$ cat config.mk
export PLATFORM = asap7
export DESIGN_NAME = synapse_accumulator_flat
export DESIGN_NICKNAME = d
export VERILOG_FILES = /design/src/rtl/neuron_pkg.sv /design/src/rtl/synapse_accumulator_if.sv /design/src/rtl/weight_bank.sv /design/src/rtl/synapse_accumulator.sv /design/src/flat_wrapper.sv
export SDC_FILE = /design/constraint.sdc
export NUM_CORES = 1
export LEC_CHECK = 0
export ABC_AREA = 1
export ABC_CLOCK_PERIOD_IN_PS = 945
export BUFFER_PORTS_ARGS = -buffer_cell BUFx2_ASAP7_75t_R
export CAP_MARGIN = 15
export CORE_ASPECT_RATIO = 1.5
export CORE_MARGIN = 1.5
export CORE_UTILIZATION = 45
export CORNER = TC
export CTS_BUF_LIST = BUFx4_ASAP7_75t_R BUFx8_ASAP7_75t_R BUFx16f_ASAP7_75t_R
export CTS_CLUSTER_DIAMETER = 30
export CTS_CLUSTER_SIZE = 16
export DETAILED_ROUTE_END_ITERATION = 8
export GPL_TIMING_DRIVEN = 1
export SYNTH_ARGS = -nofsm -noshare
export SYNTH_HDL_FRONTEND = slang
export SYNTH_SLANG_ARGS = --single-unit
$ cat constraint.sdc
# times in ps, capacitances in fF
create_clock -name clk -period 945 [get_ports clk]
set_input_delay 47.25 -clock clk [delete_from_list [all_inputs] [get_ports clk]]
set_output_delay 47.25 -clock clk [all_outputs]
set_load 2 [all_outputs]
$ cat src/rtl/neuron_pkg.sv
// Shared types and arithmetic helpers for the spiking neuron datapath.
package neuron_pkg;

  typedef enum logic [1:0] {IDLE, ACCUM, DONE} syn_state_t;

  // Accumulator width that can hold n signed d-bit terms without overflow.
  function automatic int acc_bits_for(input int n, input int d);
    return d + $clog2(n) + 1;
  endfunction

  // Generic signed clamp to the range of a bits-wide two's complement value.
  function automatic logic signed [63:0] sat_to_bits(input logic signed [63:0] value,
                                                     input int bits);
    logic signed [63:0] hi;
    logic signed [63:0] lo;
    hi = (64'sd1 <<< (bits - 1)) - 64'sd1;
    lo = -(64'sd1 <<< (bits - 1));
    if (value > hi) return hi;
    if (value < lo) return lo;
    return value;
  endfunction

endpackage

$ cat src/rtl/synapse_accumulator_if.sv
// Spike-vector input, weight-write port and weighted-sum output of the synapse stage.
interface synapse_accumulator_if #(
  parameter int n_inputs  = 4,
  parameter int data_bits = 4
);
  localparam int AW = $clog2(n_inputs);

  logic [n_inputs-1:0]         spikes_in;
  logic                        spikes_valid;
  logic                        spikes_ready;
  logic                        w_we;
  logic [AW-1:0]               w_addr;
  logic signed [data_bits-1:0] w_data;
  logic signed [data_bits-1:0] sum_out;
  logic                        sum_valid;
  logic                        sum_ready;

  modport master (
    output spikes_in, spikes_valid, w_we, w_addr, w_data, sum_ready,
    input  spikes_ready, sum_out, sum_valid
  );

  modport slave (
    input  spikes_in, spikes_valid, w_we, w_addr, w_data, sum_ready,
    output spikes_ready, sum_out, sum_valid
  );
endinterface

$ cat src/rtl/weight_bank.sv
// Synaptic weight register file: synchronous write, combinational read, reset to zero.
module weight_bank #(
  parameter int n_inputs  = 4,
  parameter int data_bits = 4,
  parameter int AW        = $clog2(n_inputs)
) (
  input  logic                        clk,
  input  logic                        rst,
  input  logic                        we,
  input  logic [AW-1:0]               waddr,
  input  logic signed [data_bits-1:0] wdata,
  input  logic [AW-1:0]               raddr,
  output logic signed [data_bits-1:0] rdata
);

  logic signed [data_bits-1:0] mem [n_inputs];

  // Addresses beyond the last synapse exist only when n_inputs is not a power of two.
  always_ff @(posedge clk) begin
    if (rst) begin
      for (int i = 0; i < n_inputs; i++) mem[i] <= '0;
    end else if (we && ({1'b0, waddr} < (AW + 1)'(n_inputs))) begin
      mem[waddr] <= wdata;
    end
  end

  assign rdata = mem[raddr];

endmodule

$ cat src/rtl/synapse_accumulator.sv
// Serial weighted sum of a spike vector, one synapse per clock, saturated to data_bits.
module synapse_accumulator
  import neuron_pkg::*;
#(
  parameter int n_inputs  = 4,
  parameter int data_bits = 4
) (
  input  logic                  clk,
  input  logic                  rst,
  synapse_accumulator_if.slave  bus
);

  localparam int AW    = $clog2(n_inputs);
  localparam int ACC_W = acc_bits_for(n_inputs, data_bits);

  syn_state_t                  state;
  logic [AW-1:0]               idx;
  logic [n_inputs-1:0]         spk;
  logic signed [ACC_W-1:0]     acc;
  logic signed [data_bits-1:0] sum_reg;
  logic                        sum_vld;

  logic signed [data_bits-1:0] w_rd;
  logic signed [ACC_W-1:0]     term;
  logic signed [ACC_W-1:0]     next_acc;
  logic                        last;

  weight_bank #(
    .n_inputs  (n_inputs),
    .data_bits (data_bits),
    .AW        (AW)
  ) u_weights (
    .clk   (clk),
    .rst   (rst),
    .we    (bus.w_we),
    .waddr (bus.w_addr),
    .wdata (bus.w_data),
    .raddr (idx),
    .rdata (w_rd)
  );

  assign term     = spk[idx] ? ACC_W'(w_rd) : '0;
  assign next_acc = acc + term;
  assign last     = (idx == AW'(n_inputs - 1));

  assign bus.spikes_ready = (state == IDLE) && !rst;
  assign bus.sum_out      = sum_reg;
  assign bus.sum_valid    = sum_vld;

  always_ff @(posedge clk) begin
    if (rst) begin
      state   <= IDLE;
      idx     <= '0;
      spk     <= '0;
      acc     <= '0;
      sum_reg <= '0;
      sum_vld <= 1'b0;
    end else begin
      case (state)
        IDLE: begin
          if (bus.spikes_valid) begin
            spk   <= bus.spikes_in;
            acc   <= '0;
            idx   <= '0;
            state <= ACCUM;
          end
        end
        ACCUM: begin
          acc <= next_acc;
          // The final term is folded straight into the output so the result lands this edge.
          if (last) begin
            sum_reg <= data_bits'(sat_to_bits(64'(next_acc), data_bits));
            sum_vld <= 1'b1;
            state   <= DONE;
          end else begin
            idx <= idx + 1'b1;
          end
        end
        DONE: begin
          if (bus.sum_ready) begin
            sum_vld <= 1'b0;
            state   <= IDLE;
          end
        end
        default: state <= IDLE;
      endcase
    end
  end

endmodule

$ cat src/flat_wrapper.sv
// flat-port wrapper written by rule: the top's interface ports become plain ports
module synapse_accumulator_flat import neuron_pkg::*;
#(
  parameter int n_inputs  = 4,
  parameter int data_bits = 4
)
  (clk, rst, bus_spikes_in, bus_spikes_valid, bus_w_we, bus_w_addr, bus_w_data, bus_sum_ready, bus_spikes_ready, bus_sum_out, bus_sum_valid);
  synapse_accumulator_if #(.n_inputs(n_inputs), .data_bits(data_bits)) bus_i ();
  input  logic clk;
  input  logic rst;
  input wire logic [$bits(bus_i.spikes_in)-1:0] bus_spikes_in;
  input wire logic [$bits(bus_i.spikes_valid)-1:0] bus_spikes_valid;
  input wire logic [$bits(bus_i.w_we)-1:0] bus_w_we;
  input wire logic [$bits(bus_i.w_addr)-1:0] bus_w_addr;
  input wire logic [$bits(bus_i.w_data)-1:0] bus_w_data;
  input wire logic [$bits(bus_i.sum_ready)-1:0] bus_sum_ready;
  output wire logic [$bits(bus_i.spikes_ready)-1:0] bus_spikes_ready;
  output wire logic [$bits(bus_i.sum_out)-1:0] bus_sum_out;
  output wire logic [$bits(bus_i.sum_valid)-1:0] bus_sum_valid;
  assign bus_i.spikes_in = bus_spikes_in;
  assign bus_i.spikes_valid = bus_spikes_valid;
  assign bus_i.w_we = bus_w_we;
  assign bus_i.w_addr = bus_w_addr;
  assign bus_i.w_data = bus_w_data;
  assign bus_i.sum_ready = bus_sum_ready;
  assign bus_spikes_ready = bus_i.spikes_ready;
  assign bus_sum_out = bus_i.sum_out;
  assign bus_sum_valid = bus_i.sum_valid;
  synapse_accumulator #(.n_inputs(n_inputs), .data_bits(data_bits)) u_core (.clk(clk), .rst(rst), .bus(bus_i));
endmodule
$ cat asap7_excerpts/config.mk
# Some lines of asap7/config.mk
# The design's config.mk overrides what is set with ?=.
export DONT_USE_CELLS          = *x1p*_ASAP7* *xp*_ASAP7*
export DONT_USE_CELLS          += SDF* ICG*
export IO_PLACER_H             ?= M4
export IO_PLACER_V             ?= M5
export PLACE_DENSITY ?= 0.60
export MIN_ROUTING_LAYER       ?= M2
export MIN_CLK_ROUTING_LAYER   ?= M4
export MAX_ROUTING_LAYER       ?= M7
$ cat asap7_excerpts/tech.lef
# Some lines of asap7/lef/asap7_tech_1x_201209.lef
LAYER M2
  TYPE ROUTING ;
  DIRECTION HORIZONTAL ;
  WIDTH 0.018 ;
  PITCH 0.045 0.036 ;
END M2
LAYER M3
  TYPE ROUTING ;
  DIRECTION VERTICAL ;
  PITCH 0.036 ;
  WIDTH 0.018 ;
END M3
LAYER M4
  TYPE ROUTING ;
  DIRECTION HORIZONTAL ;
  PITCH 0.048 ;
  WIDTH 0.024 ;
END M4
LAYER M5
  TYPE ROUTING ;
  DIRECTION VERTICAL ;
  PITCH 0.048 ;
  WIDTH 0.024 ;
END M5
LAYER M6
  TYPE ROUTING ;
  DIRECTION HORIZONTAL ;
  PITCH 0.064 ;
  WIDTH 0.032 ;
END M6
LAYER M7
  TYPE ROUTING ;
  DIRECTION VERTICAL ;
  PITCH 0.064 ;
  WIDTH 0.032 ;
  TYPE ROUTING ;
  DIRECTION VERTICAL ;
END M7
# Some lines of asap7/lef/asap7sc7p5t_28_R_1x_220121a.lef
SITE asap7sc7p5t
  CLASS CORE ;
  SIZE 0.054 BY 0.270 ;
END asap7sc7p5t
$ cat asap7_excerpts/setRC.tcl
# Some lines of asap7/setRC.tcl
# Resistance in kohm and capacitance in fF, per um of wire. Final timing uses extracted values instead.
set_layer_rc -layer M2 -resistance 4.62311E-02 -capacitance 1.84542E-01
set_layer_rc -layer M3 -resistance 3.63251E-02 -capacitance 1.53955E-01
set_layer_rc -layer M4 -resistance 2.03083E-02 -capacitance 1.89434E-01
set_layer_rc -layer M5 -resistance 1.93005E-02 -capacitance 1.71593E-01
set_layer_rc -layer M6 -resistance 1.18619E-02 -capacitance 1.76146E-01
set_layer_rc -layer M7 -resistance 1.25311E-02 -capacitance 1.47030E-01
set_wire_rc -signal -resistance 3.23151E-02 -capacitance 1.73323E-01
set_wire_rc -clock -resistance 5.13971E-02 -capacitance 1.44549E-01
$ cat asap7_excerpts/cells.lib
/* Parts of the Liberty data used for synthesis and timing (excerpt, values as in the source). It
   holds, for a selection of cell families, the type with the most total area after synthesis of run
   1. It also covers part of the worst setup path after layout of run 1. Some of that path's arcs
   have their delay table, in full. Further tables are examples, with their first few index points
   only. Units and nominal conditions, the same in each file, are given once. Everything else is
   left out. */
/* asap7/lib/NLDM/asap7sc7p5t_INVBUF_RVT_TT_nldm_220122.lib.gz */
library (asap7sc7p5t_INVBUF_RVT_TT_nldm_211120) {
  delay_model : table_lookup;
  capacitive_load_unit (1,ff);
  leakage_power_unit : "1pW";
  time_unit : "1ps";
  voltage_unit : "1V";
  input_threshold_pct_fall : 50;
  input_threshold_pct_rise : 50;
  nom_temperature : 25;
  nom_voltage : 0.7;
  output_threshold_pct_fall : 50;
  output_threshold_pct_rise : 50;
  slew_lower_threshold_pct_fall : 10;
  slew_lower_threshold_pct_rise : 10;
  slew_upper_threshold_pct_fall : 90;
  slew_upper_threshold_pct_rise : 90;
  operating_conditions (PVT_0P7V_25C) {
    process : 1;
    temperature : 25;
    voltage : 0.7;
  }
  cell (INVx1_ASAP7_75t_R) {
    area : 0.04374;
    leakage_power () {
      value : 51.1588;
    }
    pin (Y) {
      direction : output;
      function : "!A";
    }
    pin (A) {
      direction : input;
      capacitance : 0.619928;
    }
  }
}
/* asap7/lib/NLDM/asap7sc7p5t_SEQ_RVT_TT_nldm_220123.lib */
library (asap7sc7p5t_SEQ_RVT_TT_nldm_220123) {
  power_lut_template (passive_power_template_7x1) {
    variable_1 : input_transition_time;
  }
  cell (DFFHQNx1_ASAP7_75t_R) {
    area : 0.2916;
    leakage_power () {
      value : 229.737;
    }
    pin (QN) {
      direction : output;
      function : "IQN";
    }
    pin (CLK) {
      direction : input;
      capacitance : 0.474736;
      internal_power () {
        when : "(!D * !QN)";
        fall_power (passive_power_template_7x1) {
          index_1 ("5, 10");
          values ( \
            "0.573837, 0.570405" \
          );
        }
      }
    }
    pin (D) {
      direction : input;
      capacitance : 0.558822;
    }
    ff (IQN,IQNN) {
      clocked_on : "CLK";
      next_state : "!D";
    }
  }
}
/* asap7/lib/NLDM/asap7sc7p5t_SIMPLE_RVT_TT_nldm_211120.lib.gz */
library (asap7sc7p5t_SIMPLE_RVT_TT_nldm_211120) {
  lu_table_template (delay_template_7x7_x1) {
    variable_1 : input_net_transition;
    variable_2 : total_output_net_capacitance;
  }
  cell (NAND2x1_ASAP7_75t_R) {
    area : 0.08748;
    leakage_power () {
      value : 91.2355;
    }
    pin (Y) {
      direction : output;
      function : "(!A) + (!B)";
      timing () {
        related_pin : "A";
        timing_sense : negative_unate;
        timing_type : combinational;
        cell_rise (delay_template_7x7_x1) {
          index_1 ("5, 10, 20, 40, 80, 160, 320");
          index_2 ("0.72, 1.44, 2.88, 5.76, 11.52, 23.04, 46.08");
          values ( \
            "10.3771, 13.3413, 19.1228, 30.5845, 53.379, 98.8811, 189.833", \
            "12.0925, 15.154, 20.9162, 32.3863, 55.2153, 100.62, 191.583", \
            "15.7507, 18.7545, 24.5881, 36.0576, 58.8838, 104.254, 195.214", \
            "21.3315, 25.3203, 32.1452, 43.7216, 66.2966, 111.945, 202.613", \
            "29.1912, 34.8475, 43.9521, 58.3469, 81.6269, 126.7, 217.199", \
            "40.4332, 48.1528, 60.5689, 80.4883, 110.823, 157.212, 247.532", \
            "57.4361, 67.6185, 84.5849, 111.54, 153.242, 214.379, 309.309" \
          );
        }
      }
    }
    pin (A) {
      direction : input;
      capacitance : 0.990183;
    }
    pin (B) {
      direction : input;
      capacitance : 0.990331;
    }
  }
  cell (NOR2x1_ASAP7_75t_R) {
    area : 0.08748;
    pin (Y) {
      direction : output;
      function : "(!A * !B)";
      timing () {
        related_pin : "A";
        timing_sense : negative_unate;
        timing_type : combinational;
        cell_fall (delay_template_7x7_x1) {
          index_1 ("5, 10, 20, 40, 80, 160, 320");
          index_2 ("0.72, 1.44, 2.88, 5.76, 11.52, 23.04, 46.08");
          values ( \
            "8.83461, 11.2902, 16.0554, 25.5098, 44.2262, 81.657, 156.35", \
            "10.4794, 12.9493, 17.715, 27.2421, 45.9406, 83.2895, 157.99", \
            "13.661, 16.4268, 21.2972, 30.6636, 49.3392, 86.7716, 161.498", \
            "18.1092, 21.9899, 28.065, 37.7846, 56.781, 93.8669, 168.34", \
            "24.4864, 29.4085, 37.7984, 50.833, 71.2877, 108.57, 182.611", \
            "33.0952, 39.8485, 51.2644, 69.1063, 96.1583, 137.733, 211.773", \
            "45.3213, 54.3711, 69.6452, 93.8672, 130.264, 186.34, 269.013" \
          );
        }
      }
    }
    pin (A) {
      direction : input;
      capacitance : 1.00136;
    }
    pin (B) {
      direction : input;
      capacitance : 1.01718;
    }
  }
}
# Use of the excerpt's cells after synthesis of run 1
[synth_cell_usage]
columns = ["lib_cell", "n", "area_um2"]
rows = [
  ["DFFHQNx1", 38, 11.081],
  ["NAND2x1", 28, 2.449],
  ["INVx1", 52, 2.274],
  ["NOR2x1", 21, 1.837],
  ["types not in the excerpt (24)", 145, 16.548],
  ["total", 284, 34.190],
]

# Slew, load and delay along the final worst setup path of run 1
# Extracted parasitics: loads include the wires, and delays are computed at the effective capacitance, not at the whole load.
[layout_launch]
kind = "reg2reg"
launch_clock_arrival_ps = 55.5
[layout_arcs]
columns = ["lib_cell", "arc", "edge_in_out", "wire_delay_in_ps", "input_slew_ps", "fanout", "load_fF", "cell_delay_ps", "t_out_ps"]
rows = [
  ["DFFHQNx1", "CLK -> QN", "rise -> rise", 0.0, 23.7, 12, 12.85, 106.8, 162.3],
  ["INVx2", "A -> Y", "rise -> fall", 2.0, 126.1, 6, 6.54, 40.9, 205.2],
  ["NAND2x1", "B -> Y", "fall -> rise", 0.6, 49.9, 1, 1.06, 21.8, 227.6],
  ["AOI21x1", "A2 -> Y", "rise -> fall", 0.1, 23.1, 1, 1.09, 12.7, 240.3],
  ["NOR2x1", "B -> Y", "fall -> rise", 0.1, 20.1, 2, 2.33, 19.4, 259.8],
  ["NOR3x1", "B -> Y", "rise -> fall", 0.1, 26.5, 2, 2.61, 24.1, 284.0],
  ["INVx2", "A -> Y", "fall -> rise", 0.2, 31.1, 2, 2.61, 16.8, 301.0],
  ["FAx1", "CI -> CON", "rise -> fall", 0.2, 19.5, 2, 2.51, 29.3, 330.5],
  ["NAND3x1", "C -> Y", "fall -> rise", 0.1, 46.8, 1, 1.16, 30.6, 361.3],
  ["AOI21x1", "A2 -> Y", "rise -> fall", 0.1, 30.0, 2, 2.12, 17.2, 378.6],
  ["XOR2x2", "A -> Y", "fall -> rise", 0.2, 21.3, 3, 3.13, 41.6, 420.5],
  ["NOR2x1", "A -> Y", "rise -> fall", 0.2, 20.2, 1, 1.03, 14.9, 435.5],
  ["NAND2x1", "A -> Y", "fall -> rise", 0.1, 14.6, 2, 2.12, 19.5, 455.1],
  ["AOI21x1", "A2 -> Y", "rise -> fall", 0.1, 25.9, 1, 0.97, 12.7, 468.0],
  ["NAND2x1", "A -> Y", "fall -> rise", 0.0, 19.9, 1, 1.27, 18.0, 486.0],
  ["AOI21x1", "A2 -> Y", "rise -> fall", 0.2, 19.6, 1, 0.62, 10.5, 496.7],
]
[layout_path_end]
arrival_ps = 496.7
required_ps = 995.6
slack_ps = 498.8

==> results.yml, run 1 <==
global_routing:
  track_usage_pct: 5.67
  grt_max_degree: 21
  gr-total-overflow: 0
  grt_pass1_vias: 2089
  grt_pass1_wl_um: 969
synth:
  synth_seq_area_share_pct: 32.4
  synth-xor-area-share_pct: 4.22
  synth_cell_types: 28
  synth.avg_cell_area_um2: 0.120
  synth_common_cells: "52 x INVx1, 38 x DFFHQNx1, 28 x NAND2x1"
  synth_cells: 284
  syn_nets: 300
  synthAdderAreaFrac_pct: 0.597
  syn_area_um2: 34.2
  ys_ff_latch: 38
  async_flop_share_pct: 0
  yosysTopAreaCellShare_pct: 32.4
  synth_compound_area_share_pct: 24.1
  synth_top_area_cell: "DFFHQNx1"
  yosys_warnings: 1
  ys_top_cells_by_area: "DFFHQNx1 32%, NAND2x1 7.2%, INVx1 6.7%, AOI21x1 5.8%, AND2x2 5.6%"
  synth-simple-area-share_pct: 29.2
  synth_comb_area_leader: "simple AND/OR/NAND/NOR gates"
  yosysMostFrequentCell: "INVx1"
  synthFlopType: "DFFHQNx1"
cts:
  holdBufCountCts: 0
  cts_tree: "done"
  h-tree-depth: 2
  postCtsSetupRepairBufs: 0
  clk_pin_slew_ps: 24
  cts_buffers: 5
  clock_latency_ps: 56
  clock_sinks: 38
  cts_resized: 0
  ctsLongestPathBuffers: 2
  cts-root-buf: "BUFx4"
worst_hold_path:
  whs_path_depth: 2
  hold_path.class: "input pin to register"
cells_and_area:
  drive_gt1_share_pct: 27.9
  nets: 320
  diodes: 0
  synthToLayoutAreaGrowth_pct: 11.9
  stdcell_area_um2: 38.3
run:
  drv_cap: 0
sta:
  worst_pin_slew_ps: 137
  hold_viol: 0
  setup_tns_ps: 0
  timing.final.crit_period_ps: 446
  final.period_utilization_pct: 47.2
  final_max_slew_viol_count: 0
  skew_ps: 3.35
  setup_viol_count_final: 0
  timing.fmax_mhz: 2240
  rsz0062_at_grt: "false"
  max-slew-margin-rel_pct: 57.2
power_and_ir_drop:
  peakVddDrop_mv: 0.922
  power_density_nw_per_um2: 2680
  leakagePower_nw: 33.6
floorplanning:
  rows: 39
  die_w_um: 10.1
  die_area_um2: 138
  core-area_um2: 74.5
  initial_core_util_pct: 45.9
  boundaryPins: 21
  die_y_um: 13.7
critical_path:
  r2r_cells: 15
  arrival_ps: 497
  critPathRequiredTime_ps: 996
  path_class: "register to register"
  start_kind: "register"
  crit_fanout: 12
  end_kind: "register"
route:
  routed_via_density: 5.58
  drtPass1Iterations: 2
  drt_iter0_drc: 34
  totalWireLength_um: 585
  wire_per_inst_um: 1.53
  vias: 2139
  drt.antenna.violating_nets: 0
  drc: 0
placed_design:
  port-buffer-count: 20
  gp_congestion: 0.534
  hpwl_um: 494
  dpl_cell_area_um2: 37.3
status:
  status: "complete, no violations"
-- cells in the final DEF, fill, tap and decap left out, types with 7 or more instances in the layout --
master | synthesis | layout
NOR2x1 | 21 | 21
AND2x2 | 22 | 22
AOI21x1 | 17 | 17
DFFHQNx1 | 38 | 38
OAI21x1 | 14 | 14
NAND2x2 | 7 | 7
AND3x1 | 8 | 8
BUFx2 | 4 | 20
NAND2x1 | 28 | 28
INVx1 | 52 | 52
AO21x1 | 17 | 17
AO22x1 | 12 | 12
NAND3x1 | 7 | 7
XOR2x2 | 8 | 8
-- critical path, cell delays in order, from the launching register on --
cell,delay [ps]
DFFHQNx1,107
INVx2,41
NAND2x1,22
AOI21x1,13
NOR2x1,19
NOR3x1,24
INVx2,17
FAx1,29
NAND3x1,31
AOI21x1,17
XOR2x2,42
NOR2x1,15
NAND2x1,20
AOI21x1,13
NAND2x1,18
AOI21x1,11
-- through the flow --
| stage | worst slack (ps) | util, % | power, mW | hold WS (ps) | instances |
|---|---|---|---|---|---|
| finish | 499 | 51.4 | 0.103 | 12.4 | 383 |
| CTS | 501 | 51.4 | 0.104 | 10.8 | 383 |
| detailed placement | 501 | 50.0 | 0.0694 | 65.3 | 375 |
| global placement | 510 | 50.0 | 0.0694 | 65.0 | 375 |
| floorplan | 565 | - | 0.0672 | 56.3 | 284 |
| global route | 482 | 51.4 | 0.106 | 8.59 | 383 |
-- cell type report --
cell class | count | area (um^2)
fill | 436 | 36.2
clock buffer | 7 | 0.933
tap | 78 | 2.27
inverter | 56 | 2.55
multi-input combinational | 183 | 19.9
timing repair buffer | 20 | 1.46
clock inverter | 1 | 0.0729
sequential | 38 | 11.1
-- metal layers --
metal	global-route usage (%)	vias up	wire, um
M1	-	939	-
M2	9.96	1135	198
M3	13.6	49	345
M4	1.64	16	22
M5	2.01	0	19
M6	0	0	0
M7	0	-	0
-- registers in the layout (all words and copies together) (netlist names), named ones only --
| signal | count |
|---|---|
| u_core.acc | 7 |
| u_core.u_weights.mem | 16 |
| u_core.idx | 2 |
| u_core.bus.sum_out | 4 |
| u_core.state | 2 |
| u_core.bus.sum_valid | 1 |
| u_core.spk | 4 |
-- cell families after synthesis --
group | Yosys count
adders and majority gates | 1
xor gates and xnor gates | 9
and+or+nand+nor | 99
DFF | 38
buffers and inverters | 63
AOI/OAI and AO/OA | 74
-- final timing paths --
kind                                            startpoint                                  endpoint  slack (ps)
setup / recovery                                  register        u_core.bus.sum_out[1]$_SDFFE_PP0P_         499
hold / removal                            bus_spikes_in[0]                u_core.spk[0]$_SDFFE_PP0P_          12
setup reg to reg                                  register        u_core.bus.sum_out[1]$_SDFFE_PP0P_         499
hold reg to reg   u_core.u_weights.mem[2][0]$_SDFFCE_PN0P_  u_core.u_weights.mem[2][0]$_SDFFCE_PN0P_          65
-- where the power goes --
part / switching (mW) / internal (mW) / total, mW / leakage, nW
combinational: 0.00901 / 0.00599 / 0.0150 / 23.9
sequential: 0.00242 / 0.0498 / 0.0522 / 8.43
clock: 0.0163 / 0.0190 / 0.0353 / 1.30
total: 0.0278 / 0.0748 / 0.103 / 33.6
No activity file was read; power rests on OpenSTA's default activity.
==> run 2, diff against run 1 <==
--- a/config.mk
+++ b/config.mk
@@ -6,7 +6,7 @@
 export NUM_CORES = 1
 export LEC_CHECK = 0
 export ABC_AREA = 1
-export ABC_CLOCK_PERIOD_IN_PS = 945
+export ABC_CLOCK_PERIOD_IN_PS = 360
 export BUFFER_PORTS_ARGS = -buffer_cell BUFx2_ASAP7_75t_R
 export CAP_MARGIN = 15
 export CORE_ASPECT_RATIO = 1.5
@@ -18,6 +18,7 @@
 export CTS_CLUSTER_SIZE = 16
 export DETAILED_ROUTE_END_ITERATION = 8
 export GPL_TIMING_DRIVEN = 1
+export PLACE_DENSITY = 0.67
 export SYNTH_ARGS = -nofsm -noshare
 export SYNTH_HDL_FRONTEND = slang
 export SYNTH_SLANG_ARGS = --single-unit
==> constraint.sdc (replaced) <==
# times in ps, capacitances in fF
create_clock -name clk -period 360 [get_ports clk]
set_input_delay 18 -clock clk [delete_from_list [all_inputs] [get_ports clk]]
set_output_delay 18 -clock clk [all_outputs]
set_load 2 [all_outputs]
==> run 2 against run 1 <==
Against the previous run:
- the run now ends with negative setup slack unresolved
- flip-flop and latch count unchanged
- non-clock buffer count up 46
- clock power rose to 2.9 times the previous value
- count of clock-buffer cells in the layout unchanged
- worst hold slack worse by 9.1 ps
- worst setup slack worse by 510 ps
==> results.yml, run 2 (synthesis gave the netlist of run 1 again) <==
cells_and_area:
  mostFrequentLayoutCells: "50 x INVx1, 38 x DFFHQNx1, 32 x BUFx2"
  nets: 366
  drive_gt1_share_pct: 39.0
  final_core_util_pct: 57.4
  reg.largest.list: "u_core.u_weights.mem x16, u_core.acc x7"
  mostFrequentLayoutCell: "INVx1"
  largest_register: "u_core.u_weights.mem"
  synthToLayoutAreaGrowth_pct: 25.0
  largest_reg_flops: 16
  fin_cells: 429
  diodes: 0
route:
  m3_length_um: 372
  drc: 0
  routed_via_density: 5.56
  drt.antenna.violating_nets: 0
  wire_per_inst_um: 1.48
  drt_iter0_drc: 28
  vias: 2385
  wl_m2_um: 214
  totalWireLength_um: 636
  drtPass1Iterations: 2
  wl_m4_um: 28
cts:
  cts-root-buf: "BUFx4"
  cts_buffers: 5
  ctsLongestPathBuffers: 2
  clock_sinks: 38
  clock_latency_ps: 57
  h-tree-depth: 2
  cts_tree: "done"
  clk_pin_slew_ps: 24
power_and_ir_drop:
  p_seq_share_pct: 46.3
  p_int_uw: 211
  clockPowerShare_pct: 34.9
  switching_power_uw: 79.9
  combPwrFrac_pct: 18.7
  switching_share_pct: 27.5
  peakVddDrop_mv: 2.03
  leakagePower_nw: 41.7
  power_density_nw_per_um2: 6810
critical_path:
  start_kind: "register"
  critPathRequiredTime_ps: 412
  critPathMostFrequentCell: "AOI21x1"
  end_kind: "register"
  arrival_ps: 420
  path_delay_family: "simple AND/OR/NAND/NOR gates"
  crit_path_cell_trace: "BUFx6f -> OAI21x1 -> NOR2x2 -> NOR2x1 -> NOR3x1 -> INVx2 -> FAx1 -> NAND3x1 -> AOI21x1 -> XOR2x2 -> NOR2x1 -> NAND2x2 -> AOI21x1 -> NAND2x1 -> AOI21x1"
  max_stage_delay_ps: 68
  crit_slowest_cell: "DFFHQNx1"
  crit_fanout: 5
  cp_num_buf_inv: 2
  path_class: "register to register"
sta:
  setup_tns_ps: -18.3
  timing.final.crit_period_ps: 368
  setup_viol_count_final: 4
  rsz0062_at_grt: "true"
  final_max_slew_viol_count: 0
  worst_pin_slew_ps: 72.7
  max-slew-margin-rel_pct: 77.3
  final.period_utilization_pct: 102
  skew_ps: 2.84
  timing.fmax_mhz: 2720
  setup_ws_ps: -7.94
  hold_viol: 0
global_routing:
  grt_pass1_vias: 2446
  track_usage_pct: 6.20
  grt_pass1_wl_um: 1070
  grt_max_degree: 20
  gr-total-overflow: 0
placed_design:
  gp_congestion: 0.580
  dp.cells: 402
  port-buffer-count: 20
  dp_slack_ps: -10.2
  hpwl_um: 519
floorplanning:
  rows: 39
  boundaryPins: 21
  core-area_um2: 74.5
  die_area_um2: 138
  die_y_um: 13.7
  die_w_um: 10.1
  initial_core_util_pct: 45.9
status:
  violations: "negative setup slack"
  status: "complete, but fails checks"
worst_hold_path:
  hold_path.class: "input pin to register"
run:
  drv_cap: 0
-- run 2: tightest hold or removal path: stages --
cell    delay (ps)
BUFx2           15
BUFx2           21
AO22x1          22
-- run 2: power groups by stage --
stage | clock network (mW) | logic, mW | registers (mW)
final | 0.102 | 0.0545 | 0.135
after global routing | 0.108 | 0.0574 | 0.135
after CTS | 0.103 | 0.0541 | 0.135
after detailed placement | 0 | 0.0504 | 0.140
after global placement | 0 | 0.0500 | 0.140
after floorplan | 0 | 0.0377 | 0.140
-- run 2: layout make-up --
| cell class | count | area [um^2] |
|---|---|---|
| clock buffer | 7 | 1.01 |
| inverter | 56 | 2.60 |
| sequential | 38 | 11.1 |
| clock inverter | 1 | 0.117 |
| multi-input combinational | 183 | 20.2 |
| tap | 78 | 2.27 |
| fill | 475 | 31.8 |
| timing repair buffer | 66 | 5.48 |
-- run 2: final timing paths --
kind | cells after the start | slack (ps) | endpoint | start
max reg2reg | 15 | -8 | u_core.bus.sum_out[1]$_SDFFE_PP0P_ | register
max | 15 | -8 | u_core.bus.sum_out[1]$_SDFFE_PP0P_ | register
min | 3 | 3 | u_core.u_weights.mem[2][2]$_SDFFCE_PN0P_ | bus_w_data[2]
min reg2reg | 2 | 64 | u_core.u_weights.mem[0][0]$_SDFFCE_PN0P_ | u_core.u_weights.mem[0][0]$_SDFFCE_PN0P_
-- run 2: metrics by stage --
step                      instance area (um^2)  hold WS (ps)  power [mW]
final                                     42.7          3.36       0.291
after global routing                      42.7         0.740       0.300
after CTS                                 42.6          1.49       0.292
after floorplan                           34.5          27.1       0.177
after detailed placement                  40.1          46.0       0.190
after global placement                    40.1          45.5       0.190
-- run 2: timing repair --
item	CTS	global route
setup buffers	5	1
resized for setup	1	1
setup endpoints to repair	5	7
cloned	1	0
hold endpoints to repair	22	0
pin swaps	2	6
hold buffers	12	0
-- run 2: per-layer routing --
layer,vias up,share of wire [%],GRT usage (%)
M7,-,0,0
M6,0,0,0
M5,0,3.1,2.07
M4,17,4.4,1.79
M3,62,58,15.1
M2,1275,34,10.7
M1,1031,-,-
==> run 3, diff against run 2 <==
--- a/config.mk
+++ b/config.mk
@@ -18,7 +18,7 @@
 export CTS_CLUSTER_SIZE = 16
 export DETAILED_ROUTE_END_ITERATION = 8
 export GPL_TIMING_DRIVEN = 1
-export PLACE_DENSITY = 0.67
+export PLACE_DENSITY = 0.77
 export SYNTH_ARGS = -nofsm -noshare
 export SYNTH_HDL_FRONTEND = slang
 export SYNTH_SLANG_ARGS = --single-unit
==> run 3 against run 2 <==
Against the previous run:
- the flow still finishes with violations (negative setup slack)
- via count down 1.5%
- worst hold slack better by 1.2 ps
- largest cell class unchanged
- critical endpoint unchanged
- first-iteration DRC count rose by 57%
- final area is 0.48% higher
- largest power group unchanged
- routed wire length shrank 1.6%
- cell count grew 0.70%
==> results.yml, run 3 (synthesis gave the netlist of run 1 again) <==
status:
  status: "complete, but fails checks"
  violations: "negative setup slack"
power_and_ir_drop:
  p_int_uw: 184
  switching_power_uw: 76.3
  switching_share_pct: 29.2
  combPwrFrac_pct: 21.4
  total_power_uw: 261
  peakVddDrop_mv: 1.79
  clockPowerShare_pct: 26.8
  power_density_nw_per_um2: 6070
  leakagePower_nw: 42.4
  p_seq_share_pct: 51.8
sta:
  setup_tns_ps: -37.0
  skew_ps: 3.03
  timing.fmax_mhz: 2690
  timing.hold.ws_ps: 4.53
  hold_viol: 0
  final_max_slew_viol_count: 0
  max-slew-margin-rel_pct: 78.6
  setup_viol_count_final: 4
  final.period_utilization_pct: 103
  worst_pin_slew_ps: 68.4
  setup_ws_ps: -11.6
  rsz0062_at_grt: "true"
  timing.final.crit_period_ps: 372
cells_and_area:
  final_core_util_pct: 57.6
  mostFrequentLayoutCell: "INVx1"
  reg.largest.list: "u_core.u_weights.mem x16, u_core.acc x7"
  nets: 369
  largest_reg_flops: 16
  mostFrequentLayoutCells: "50 x INVx1, 38 x DFFHQNx1, 33 x BUFx3"
  largest_register: "u_core.u_weights.mem"
  num-fill-cells: 414
  fin_cells: 432
  diodes: 0
  synthToLayoutAreaGrowth_pct: 25.6
  stdcell_area_um2: 42.9
  drive_gt1_share_pct: 40.7
route:
  drt_iter0_drc: 44
  routed_via_density: 5.44
  totalWireLength_um: 626
  vias: 2350
  drtPass1Iterations: 2
  wl_m2_um: 201
  drt.antenna.violating_nets: 0
  m3_length_um: 377
  drc: 0
  wl_m4_um: 24
  wire_per_inst_um: 1.45
floorplanning:
  initial_core_util_pct: 45.9
  rows: 39
  die_w_um: 10.1
  boundaryPins: 21
  die_area_um2: 138
  die_y_um: 13.7
  core-area_um2: 74.5
critical_path:
  crit_fanout: 6
  end_kind: "register"
  max_stage_delay_ps: 68
  crit_path_cell_trace: "BUFx6f -> BUFx3 -> NOR2x2 -> INVx1 -> AOI21x1 -> NOR2x1 -> OAI21x1 -> NAND2x2 -> BUFx3 -> NOR3x1 -> OAI21x1 -> NAND2x2 -> NAND2x2 -> AOI21x1 -> NAND2x1 -> AOI21x1"
  critPathRequiredTime_ps: 403
  arrival_ps: 414
  start_kind: "register"
  crit_slowest_cell: "DFFHQNx1"
  path_class: "register to register"
placed_design:
  port-buffer-count: 20
  hpwl_um: 512
  gp_congestion: 0.553
  dp.cells: 404
  dp_slack_ps: -11.2
  dpl_cell_area_um2: 40.3
global_routing:
  track_usage_pct: 6.07
  gr-total-overflow: 0
  grt_pass1_wl_um: 1050
  grt_max_degree: 20
  grt_pass1_vias: 2392
worst_hold_path:
  hold_path.class: "input pin to register"
cts:
  clk_pin_slew_ps: 23
  clock_latency_ps: 56
  cts_buffers: 5
  cts-root-buf: "BUFx4"
  h-tree-depth: 2
  clock_sinks: 38
  ctsLongestPathBuffers: 2
  cts_tree: "done"
run:
  drv_cap: 0
==> run 3: cell count changes in the layout (fill, tap and decap cells not counted) <==
cell,change
INVx6,-1
INVx3,+1
NOR2x1,-2
NAND2x1,-2
BUFx2,-1
BUFx8,-1
BUFx3,+2
INVx2,+2
NOR2x2,+2
BUFx16f,-1
NAND2x2,+2
BUFx6f,+2
==> run 3: final cells by class <==
class	count	area, um^2	share of cell area (%)
multi-input cells	183	20.4	47.5
flip-flops and latches	38	11.1	25.8
repair buffers	69	5.88	13.7
inverters	56	2.60	6.04
well taps	78	2.27	5.30
clock buffers	5	0.510	1.19
clock inverters	3	0.190	0.441
==> run 3: routing by layer <==
| metal | vias to the layer above | track usage [%] | part of all wire, % |
|---|---|---|---|
| M4 | 17 | 1.22 | 3.8 |
| M1 | 1037 | - | - |
| M7 | - | 0 | 0 |
| M5 | 0 | 2.41 | 3.7 |
| M2 | 1248 | 10.2 | 32 |
| M3 | 48 | 15.1 | 60 |
| M6 | 0 | 0 | 0 |
==> run 3: path summary, 6_finish.rpt <==
kind,from,slack (ps),depth (start not counted),to
max,register,-12,16,u_core.bus.sum_out[1]$_SDFFE_PP0P_
min,bus_w_data[1],5,3,u_core.u_weights.mem[0][1]$_SDFFCE_PN0P_
max reg2reg,register,-12,16,u_core.bus.sum_out[1]$_SDFFE_PP0P_
min reg2reg,u_core.u_weights.mem[1][0]$_SDFFCE_PN0P_,66,2,u_core.u_weights.mem[1][0]$_SDFFCE_PN0P_
==> run 3: worst max-delay path, delay by kind of cell (launching register included) <==
kind                   cells  cell delay, ps
AND/OR/NAND/NOR            7             109
AO/OA/AOI/OAI              5              90
buffers and inverters      4              86
flip-flops                 1              68
==> run 3: power groups by stage <==
stage	clock network (mW)	logic [mW]	registers, mW
2_1_floorplan	0	0.0377	0.140
3_3_place_gp	0	0.0503	0.140
6_report	0.0699	0.0557	0.135
5_1_grt	0.0758	0.0583	0.135
3_5_place_dp	0	0.0507	0.140
4_1_cts	0.0716	0.0545	0.135
==> run 3: what timing repair did <==
item | CTS | global route
hold endpoints to repair | 22 | 0
cloned | 1 | 0
pin swaps | 2 | 10
endpoints found under the setup margin | 5 | 8
hold buffers | 11 | 0
setup buffers | 4 | 4
resized for setup | 3 | 3
